$ cat config.mk
export PLATFORM = ihp-sg13g2
export DESIGN_NAME = anti_theft_controller
export DESIGN_NICKNAME = d
export VERILOG_FILES = /design/src/rtl/anti_theft_controller.sv
export SDC_FILE = /design/constraint.sdc
export NUM_CORES = 1
export LEC_CHECK = 0
export ABC_AREA = 0
export BUFFER_PORTS_ARGS = -buffer_cell sg13g2_buf_2
export CORE_UTILIZATION = 38
export CTS_CLUSTER_SIZE = 8
export DETAILED_ROUTE_END_ITERATION = 8
export HOLD_SLACK_MARGIN = 0.1
export PLACE_DENSITY = 0.58
export REMOVE_ABC_BUFFERS = 1
export SKIP_CTS_REPAIR_TIMING = 1
export SYNTH_ARGS = -nofsm -noshare
export SYNTH_HDL_FRONTEND = slang
export SYNTH_SLANG_ARGS = --single-unit
$ cat constraint.sdc
create_clock -name clock -period 2.7 [get_ports clock]
set_input_delay 0.405 -clock clock [delete_from_list [all_inputs] [get_ports clock]]
set_output_delay 0.405 -clock clock [all_outputs]
set_load 0.01 [all_outputs]
$ cat src/rtl/anti_theft_controller.sv
// Car anti-theft alarm sequencer: tracks doors, ignition and the hidden switch, selects the
// active delay interval, and times it with an internal prescaler and 4-bit countdown.
module anti_theft_controller #(
    parameter int CLKS_PER_TICK = 1000
) (
    input  logic       clock,
    input  logic       reset,
    input  logic       ignition,
    input  logic       door_driver,
    input  logic       door_pass,
    input  logic       hidden_sw,
    input  logic       reprogram,
    input  logic [3:0] param_value,
    output logic [1:0] interval,
    output logic       siren,
    output logic       status_led,
    output logic [2:0] state_dbg
);

    localparam int PW = (CLKS_PER_TICK > 1) ? $clog2(CLKS_PER_TICK) : 1;
    localparam logic [PW-1:0] PRE_MAX = PW'(CLKS_PER_TICK - 1);

    localparam logic [1:0] IV_ARM_DELAY  = 2'b00;
    localparam logic [1:0] IV_DRIVER     = 2'b01;
    localparam logic [1:0] IV_PASSENGER  = 2'b10;
    localparam logic [1:0] IV_ALARM_ON   = 2'b11;

    typedef enum logic [2:0] {
        ST_ARMED      = 3'b000,
        ST_TRIGGERED  = 3'b001,
        ST_SOUND      = 3'b010,
        ST_DISARMED   = 3'b011,
        ST_WAIT_OPEN  = 3'b100,
        ST_WAIT_CLOSE = 3'b101,
        ST_ARM_DLY    = 3'b110
    } state_t;

    state_t        state;
    state_t        state_nxt;
    logic [1:0]    interval_nxt;
    logic          load_nxt;
    logic          load_pending;
    logic [3:0]    count;
    logic [PW-1:0] prescaler;
    logic          tick;
    logic          expire;
    logic          disarm_req;
    logic          any_door;
    logic          nxt_timed;

    function automatic logic is_timed(input state_t s);
        return (s == ST_TRIGGERED) || (s == ST_SOUND) || (s == ST_ARM_DLY);
    endfunction

    // A freshly loaded count is not valid until the cycle after entry, hence the load_pending gate.
    assign tick       = (prescaler == PRE_MAX);
    assign expire     = tick && (count <= 4'd1) && !load_pending;
    assign disarm_req = ignition && hidden_sw;
    assign any_door   = door_driver || door_pass;
    assign nxt_timed  = is_timed(state_nxt);
    assign state_dbg  = state;

    always_comb begin
        state_nxt    = state;
        interval_nxt = interval;
        load_nxt     = 1'b0;
        if (reprogram) begin
            state_nxt = ST_ARMED;
        end else begin
            case (state)
                ST_ARMED: begin
                    if (door_driver) begin
                        state_nxt    = ST_TRIGGERED;
                        interval_nxt = IV_DRIVER;
                        load_nxt     = 1'b1;
                    end else if (door_pass) begin
                        state_nxt    = ST_TRIGGERED;
                        interval_nxt = IV_PASSENGER;
                        load_nxt     = 1'b1;
                    end
                end
                ST_TRIGGERED: begin
                    if (disarm_req) begin
                        state_nxt = ST_DISARMED;
                    end else if (expire) begin
                        state_nxt    = ST_SOUND;
                        interval_nxt = IV_ALARM_ON;
                        load_nxt     = 1'b1;
                    end
                end
                ST_SOUND: begin
                    if (disarm_req) begin
                        state_nxt = ST_DISARMED;
                    end else if (expire) begin
                        if (any_door) begin
                            interval_nxt = IV_ALARM_ON;
                            load_nxt     = 1'b1;
                        end else begin
                            state_nxt = ST_ARMED;
                        end
                    end
                end
                ST_DISARMED: begin
                    if (!ignition) state_nxt = ST_WAIT_OPEN;
                end
                ST_WAIT_OPEN: begin
                    if (ignition)         state_nxt = ST_DISARMED;
                    else if (door_driver) state_nxt = ST_WAIT_CLOSE;
                end
                ST_WAIT_CLOSE: begin
                    if (ignition) begin
                        state_nxt = ST_DISARMED;
                    end else if (!door_driver) begin
                        state_nxt    = ST_ARM_DLY;
                        interval_nxt = IV_ARM_DELAY;
                        load_nxt     = 1'b1;
                    end
                end
                ST_ARM_DLY: begin
                    if (ignition)      state_nxt = ST_DISARMED;
                    else if (any_door) state_nxt = ST_WAIT_CLOSE;
                    else if (expire)   state_nxt = ST_ARMED;
                end
                default: state_nxt = ST_ARMED;
            endcase
        end
    end

    // Prescaler also runs in ARMED to pace the status LED blink.
    always_ff @(posedge clock or negedge reset) begin
        if (!reset) begin
            state        <= ST_ARMED;
            interval     <= IV_ARM_DELAY;
            siren        <= 1'b0;
            status_led   <= 1'b0;
            count        <= 4'd0;
            prescaler    <= '0;
            load_pending <= 1'b0;
        end else begin
            state        <= state_nxt;
            interval     <= interval_nxt;
            load_pending <= load_nxt;
            siren        <= (state_nxt == ST_SOUND);

            if (state_nxt == ST_ARMED)
                status_led <= (state == ST_ARMED && !reprogram) ? (status_led ^ tick) : 1'b0;
            else
                status_led <= (state_nxt == ST_TRIGGERED) || (state_nxt == ST_SOUND);

            if (reprogram || !(nxt_timed || state_nxt == ST_ARMED) || load_pending || tick)
                prescaler <= '0;
            else
                prescaler <= prescaler + 1'b1;

            if (reprogram || !nxt_timed)
                count <= 4'd0;
            else if (load_pending)
                count <= param_value;
            else if (tick && count != 4'd0)
                count <= count - 4'd1;
        end
    end

endmodule
# After elaboration in Yosys (flattened, before gate mapping)
# Index checks and enable logic that the tools add are counted.
[word_totals]
out_inout_bits = 7
word_cells = 97
in_bits = 11
ff_bits = 22
[op_classes]
add_sub_neg = 2
n_reduce_logical = 23
bitwise = 2
eq_ne = 18
n_mux = 44
magnitude_cmp = 1
[op_table]
columns = ["cell", "n"]
rows = [
  ["$mux 3", 16],
  ["$pmux 3 s7", 1],
  ["$mux 2", 9],
  ["$ne 2x2->1 const B", 7],
  ["$eq 3x3->1 const B", 4],
  ["$mux 1", 12],
  ["$mux 4", 3],
  ["$add 10x1->10 const B", 1],
  ["$eq 10x10->1 const B", 1],
  ["$mux 10", 1],
  ["$reduce_and 10->1", 1],
  ["$eq 3x2->1 const B", 3],
  ["$logic_or 1x1->1", 8],
  ["$pmux 2 s4", 1],
  ["$reduce_bool 4->1", 2],
  ["$eq 3x1->1 const B", 2],
  ["$logic_not 3->1", 2],
  ["$logic_and 1x1->1", 5],
  ["$le 4x1->1 const B", 1],
  ["$logic_not 1->1", 4],
  ["$pmux 1 s4", 1],
  ["$sub 4x1->4 const B", 1],
  ["$ne 3x3->1 const B", 1],
  ["$reduce_bool 3->1", 1],
  ["other kinds (2)", 2],
]

# Longest topological paths before layout
# Gate-level depths: netlist of the first run.
[logic_depth]
ltp_word = 17
mapped_depth = 8
mapped_depth_nobuf = 6

# Least setup slack after synthesis of the first run
# Ideal clock, no wire load.
[synth_timing]
kind = "register -> register"
start = "register prescaler[0]"
end = "register prescaler[1]"
slack_ns = 1.259
arrival_time_ns = 1.310
n_path_buf = 1
setup_ns = 0.131
period_less_slack_ns = 1.441
stages_incl_launch_ff = 8
cell_sequence = "dfrbpq_1 > nand3_1 > nor4_2 > a21o_1 > nand4_1 > o21ai_1 > buf_8 > a21oi_2"
[synth_between]
elab_chain_len = 17
[synth_rtl]
columns = ["element", "line", "text"]
rows = [
  ["from (decl)", "44", "logic [PW-1:0] prescaler;"],
  ["from (signal assigned)", "153", "prescaler <= prescaler + 1'b1;"],
  ["$eq 10x10->1", "56", "assign tick = (prescaler == PRE_MAX);"],
  ["$logic_and 1x1->1 (2 in a row)", "57", "assign expire = tick && (count <= 4'd1) && !load_pending;"],
  ["$mux 3", "122", "else if (expire) state_nxt = ST_ARMED;"],
  ["$mux 3", "121", "else if (any_door) state_nxt = ST_WAIT_CLOSE;"],
  ["$mux 3", "120", "if (ignition) state_nxt = ST_DISARMED;"],
  ["$pmux 3 s7", "70", "case (state)"],
  ["$mux 3", "67", "if (reprogram) begin"],
  ["$eq 3x1->1 or $eq 3x2->1 (tied branches)", "52", "return (s == ST_TRIGGERED) || (s == ST_SOUND) || (s == ST_ARM_DLY);"],
  ["$logic_or 1x1->1 (2 in a row)", "52", ""],
  ["$logic_or 1x1->1", "150", "if (reprogram || !(nxt_timed || state_nxt == ST_ARMED) || load_pending || tick)"],
  ["$logic_not 1->1", "150", ""],
  ["$logic_or 1x1->1 (3 in a row)", "150", ""],
  ["$mux 10 *", "150", ""],
]
# Mark *: on every way between the ends. The rest lies on a longest branch, timed or not.
# A chain may end at the register's enable or synchronous reset.

# Worst setup path in the final report of the first run
[layout_timing]
start = "register prescaler[0]"
end = "register prescaler[6]"
# The elaborated chain is that of the path after synthesis.

==> flow_summary.toml, run 1 <==
[layout]
fin_cells = 199
utilization = 0.434
num_antenna_cells = 0
nFillCells = 419
drive_above_1_share = 0.171
seq_area_sq_um = 1080
multi_input_comb_area_sq_um = 1370
nNetsFinal = 210
area_delta_synth_final_pct = 9.03

[timing]
finalSetupTns_ps = 0
setup_ws_ps = 700
finalCriticalPeriod_ps = 2000
rsz0062_at_grt = "no"
slew_headroom = 0.833
holdWs_ps = 314
clock_skew_ps = 6.75
drv_fanout = 0
max_freq_mhz = 500
worst_slew_pin_slew_ps = 420
setup_viol = 0
hold_violations = 0
slew_violations = 0
finalCritPeriodShare = 0.741

[global_route]
grt_pass1_wl_um = 7870
grt_max_degree = 9
grt_pass1_vias = 1288
grt_antenna_before_repair = 0
grt_overflow = 0
grt.total_usage = 0.0493

[clock_tree]
htreeDepth = 2
cts_sinks = 22
clk_latency_ps = 190
cts.clk_slew.worst_paths_ps = 50
clockRootBuffer = "buf_4"
cts_tree = "built"
numCtsBuffers = 5
clockBufferDepth = 2

[yosys]
ys_ff_latch = 22
syn_area_sq_um = 2590
syn_inst = 170
synth_top_area_frac = 0.416
synth_cell_type_count = 29
syn_avg_cell_area_sq_um = 15.2
yosys_warnings = 1
yosysMostFrequentCell = "nand2_1"
synth_flop_cell = "dfrbpq_1"
synthTopCellsByCount = "nand2_1, dfrbpq_1, nand2b_1, nand3_1, nor2_1"
seq_area_frac_synth = 0.416
yosysTopAreaCell = "dfrbpq_1"
netlist_top_cells_area = "dfrbpq_1, nand2_1, a21oi_2, xnor2_1, nand2b_1"

[die]
ioPinCount = 18
die_area_sq_um = 13800
initial_core_util = 0.398
n_tap_cell = 0
die_height_um = 118
die_w_um = 118
core_area_sq_um = 6520
rows = 21

[place]
portBuffers = 17
place_congestion = 0.486
dp.cells = 192
hpwlAfterDp_um = 3690
place_ws_ps = 716

[drt]
drtAntennaViolNets = 0
first_pass_iters = 4
wire_per_inst_um = 22.9
wirelength_um = 4550
drc_errors = 0
vias = 1217
drtIter0Drc = 46
avgViaCountPerCell = 6.12

[power_and_ir_drop]
peakVddDrop_mv = 1.78
p_leak_nw = 239
p_per_area_nw_per_um2 = 269

[worst_setup_path]
end_kind = "register"
cp.arrival_ps = 2060
start_kind = "register"
crit_type = "reg2reg"
required_ps = 2760
cp_max_fo = 8

[run]
cap_violations = 0

[run_status]
status = "finished, final reports clean"

[worst_hold_path]
hold_class = "reg2reg"
==> critical path: stages (launching register included) <==
cell and delay (ps):
dfrbpq_1 230, nand3_1 150, nor4_2 330, a21o_1 200
nand4_1 150, o21ai_1 380, buf_1 320, a21oi_2 110
==> per-layer routing <==
metal	routed length, um	vias to the layer above	global-route usage
Metal5	0	-	0
Metal4	46	0	0
Metal3	2030	14	0.0803
Metal2	2470	533	0.122
Metal1	-	670	-
==> area by class of cell <==
class / instances / area share
Clock inverter: 2 / 0.00385
Multi-Input combinational cell: 132 / 0.486
Timing Repair Buffer: 30 / 0.0880
Clock buffer: 5 / 0.0257
Sequential cell: 22 / 0.382
Inverter: 8 / 0.0154
==> registers in the layout (all words and copies together), names as in the netlist <==
name and cells:
count 4, interval 2, load_pending 1, prescaler 10, siren 1, state_dbg 3
status_led 1
==> layout by cell type, fill, tap and decap left out, drive strengths merged, types with 4 or more instances in the layout <==
cell type	n
inv	10
nand3	10
nand2	24
xnor2	8
dfrbpq	22
a21oi	18
a22oi	5
nor2	11
buf	35
nor2b	4
nand4	5
o21ai	9
nand2b	10
a21o	5
==> power by group <==
group	internal (mW)	switching (mW)	total, mW
logic	0.0521	0.0748	0.127
registers	0.475	0.0139	0.489
clock network	0.0705	0.0732	0.144
==> cell families (layout without fill, tap and decap cells) <==
| kind of cell | after synthesis | after routing | synth area share |
|---|---|---|---|
| xor+xnor | 10 | 10 | 0.0560 |
| mux | 2 | 2 | 0.0140 |
| buf+inv | 16 | 45 | 0.0546 |
| simple gates | 80 | 80 | 0.284 |
| flops | 22 | 22 | 0.416 |
| compound gates | 40 | 40 | 0.176 |
==> metrics by stage <==
| step | cell area, sq um | total power, mW |
|---|---|---|
| 2_1_floorplan | 2490 | 0.570 |
| 4_1_cts | 2830 | 0.765 |
| 5_1_grt | 2830 | 0.794 |
| 3_5_place_dp | 2740 | 0.623 |
| 6_report | 2830 | 0.760 |
| 3_3_place_gp | 2740 | 0.620 |
==> worst paths after layout <==
path                               from  slack, ps  cells past startpoint            to
min                         interval[1]        310                      2   interval[1]
max                        prescaler[0]        700                      7  prescaler[6]
max reg2reg                prescaler[0]        700                      7  prescaler[6]
min in group asynchronous         reset        420                      1  prescaler[3]
max in group asynchronous         reset       1760                      3  prescaler[8]
min reg2reg                 interval[1]        310                      2   interval[1]
(Power assumes the default switching activity.)
==> run 2, diff against run 1 <==
--- a/config.mk
+++ b/config.mk
@@ -11,7 +11,7 @@
 export CTS_CLUSTER_SIZE = 8
 export DETAILED_ROUTE_END_ITERATION = 8
 export HOLD_SLACK_MARGIN = 0.1
-export PLACE_DENSITY = 0.58
+export PLACE_DENSITY = 0.6
 export REMOVE_ABC_BUFFERS = 1
 export SKIP_CTS_REPAIR_TIMING = 1
 export SYNTH_ARGS = -nofsm -noshare
==> constraint.sdc (replaced) <==
create_clock -name clock -period 1.6 [get_ports clock]
set_input_delay 0.24 -clock clock [delete_from_list [all_inputs] [get_ports clock]]
set_output_delay 0.24 -clock clock [all_outputs]
set_load 0.01 [all_outputs]
==> flow_summary.toml, run 2 (synthesized netlist as in run 1, its figures left out) <==
[drt]
metal2_length_um = 2660
wirelength_um = 4750
first_pass_iters = 4
drtIter0Drc = 95
drc_errors = 0
avgViaCountPerCell = 6.32
wl_metal3_um = 1980
wire_per_inst_um = 22.6
drtAntennaViolNets = 0
vias = 1328
metal4_length_um = 118

[place]
place_congestion = 0.464
hpwlAfterDp_um = 3730
placed_area_sq_um = 2880
portBuffers = 17
dp.cells = 202

[worst_setup_path]
end_kind = "register"
cp.arrival_ps = 1550
required_ps = 1640
worstReg2RegStart = "prescaler[1]"
crit_type = "reg2reg"
cp_max_fo = 6
r2r_slack_ps = 100
reg2regPathDepth = 7
r2r-end = "count[3]"
start_kind = "register"

[timing]
drv_fanout = 0
hold_violations = 0
finalSetupTns_ps = 0
setup_viol = 0
finalCritPeriodShare = 0.940
worst_slew_pin_slew_ps = 354
finalCriticalPeriod_ps = 1500
max_freq_mhz = 665
rsz0062_at_grt = "yes"
slew_headroom = 0.859
clock_skew_ps = 7.36
slew_violations = 0

[clock_tree]
clk_latency_ps = 190
cts_tree = "built"
clockBufferDepth = 2
numCtsBuffers = 5
htreeDepth = 2
clockRootBuffer = "buf_4"
cts.clk_slew.worst_paths_ps = 50
cts_sinks = 22

[die]
initial_core_util = 0.398
rows = 21
die_area_sq_um = 13800
die_w_um = 118
ioPinCount = 18
die_height_um = 118
core_area_sq_um = 6520
n_tap_cell = 0

[global_route]
grt_overflow = 0
grt_antenna_before_repair = 0
grt_pass1_vias = 1372
grt_max_degree = 9
grt.total_usage = 0.0507
grt_pass1_wl_um = 7990

[power_and_ir_drop]
peakVddDrop_mv = 12.8
fin_total_pwr_mw = 1.31
p_leak_nw = 235
p_per_area_nw_per_um2 = 440

[worst_hold_path]
hold_class = "in2reg"
hold_end = "count[0]"
holdPathStages = 3
hold_start = "param_value[0]"

[layout]
regMostFlops = "prescaler"
area_delta_synth_final_pct = 15.0
final_cell_mix = "nand2_1, dfrbpq_1, buf_2"
num_antenna_cells = 0
nNetsFinal = 221
drive_above_1_share = 0.200
final_common_cell = "nand2_1"
post-route-cell-area_sq_um = 2980
fin_cells = 210
largest_register_ffs = 10

[run]
cap_violations = 0

[run_status]
status = "finished, final reports clean"
==> run 2: cell count changes in the layout (fill, tap and decap cells not counted) <==
| cell | before | now |
|---|---|---|
| nor3_2 | 0 | 1 |
| nor3_1 | 2 | 1 |
| buf_1 | 13 | 17 |
| buf_8 | 0 | 3 |
| buf_4 | 5 | 7 |
| buf_2 | 17 | 19 |
==> run 2: critical path: stages, from the launching register on <==
cell	delay, ps
dfrbpq_1	210
nand3_1	140
nor4_2	140
buf_2	140
a21o_1	130
nand4_1	150
or4_1	260
a221oi_1	180
==> run 2: cell type report <==
class / instances / area [sq um]
Fill cell: 401 / 3540
Sequential cell: 22 / 1080
Timing Repair Buffer: 41 / 396
Inverter: 8 / 43.5
Clock buffer: 5 / 72.6
Clock inverter: 2 / 10.9
Multi-Input combinational cell: 132 / 1380
==> run 2: metal layers <==
metal | part of all wire | global-route usage | vias to the layer above
Metal1 | - | - | 697
Metal2 | 0.56 | 0.132 | 592
Metal3 | 0.42 | 0.0779 | 39
Metal4 | 0.025 | 0 | 0
Metal5 | 0 | 0 | -
==> run 2: worst max-delay path by stage <==
stage,from,to,slack (ps),depth (start not counted)
final,prescaler[1],count[3],100,7
after global routing,prescaler[1],count[3],-10,7
after CTS,prescaler[1],count[3],3,6
after detailed placement,prescaler[1],count[3],20,6
after global placement,prescaler[1],count[3],100,6
after floorplan,prescaler[0],count[0],-430,6
==> run 2: power breakdown <==
| group | total, mW | internal [mW] | switching [mW] |
|---|---|---|---|
| logic | 0.243 | 0.111 | 0.132 |
| registers | 0.823 | 0.801 | 0.0224 |
| clock network | 0.243 | 0.119 | 0.124 |
| total | 1.31 | 1.03 | 0.279 |
==> run 2: through the flow <==
| step | hold WS [ps] | utilization | setup WS, ps |
|---|---|---|---|
| floorplan | 293 | - | -427 |
| global placement | 295 | 0.442 | 95.6 |
| detailed placement | 290 | 0.442 | 18.9 |
| CTS | 227 | 0.455 | 3.05 |
| global route | 223 | 0.457 | -9.68 |
| finish | 232 | 0.457 | 96.4 |
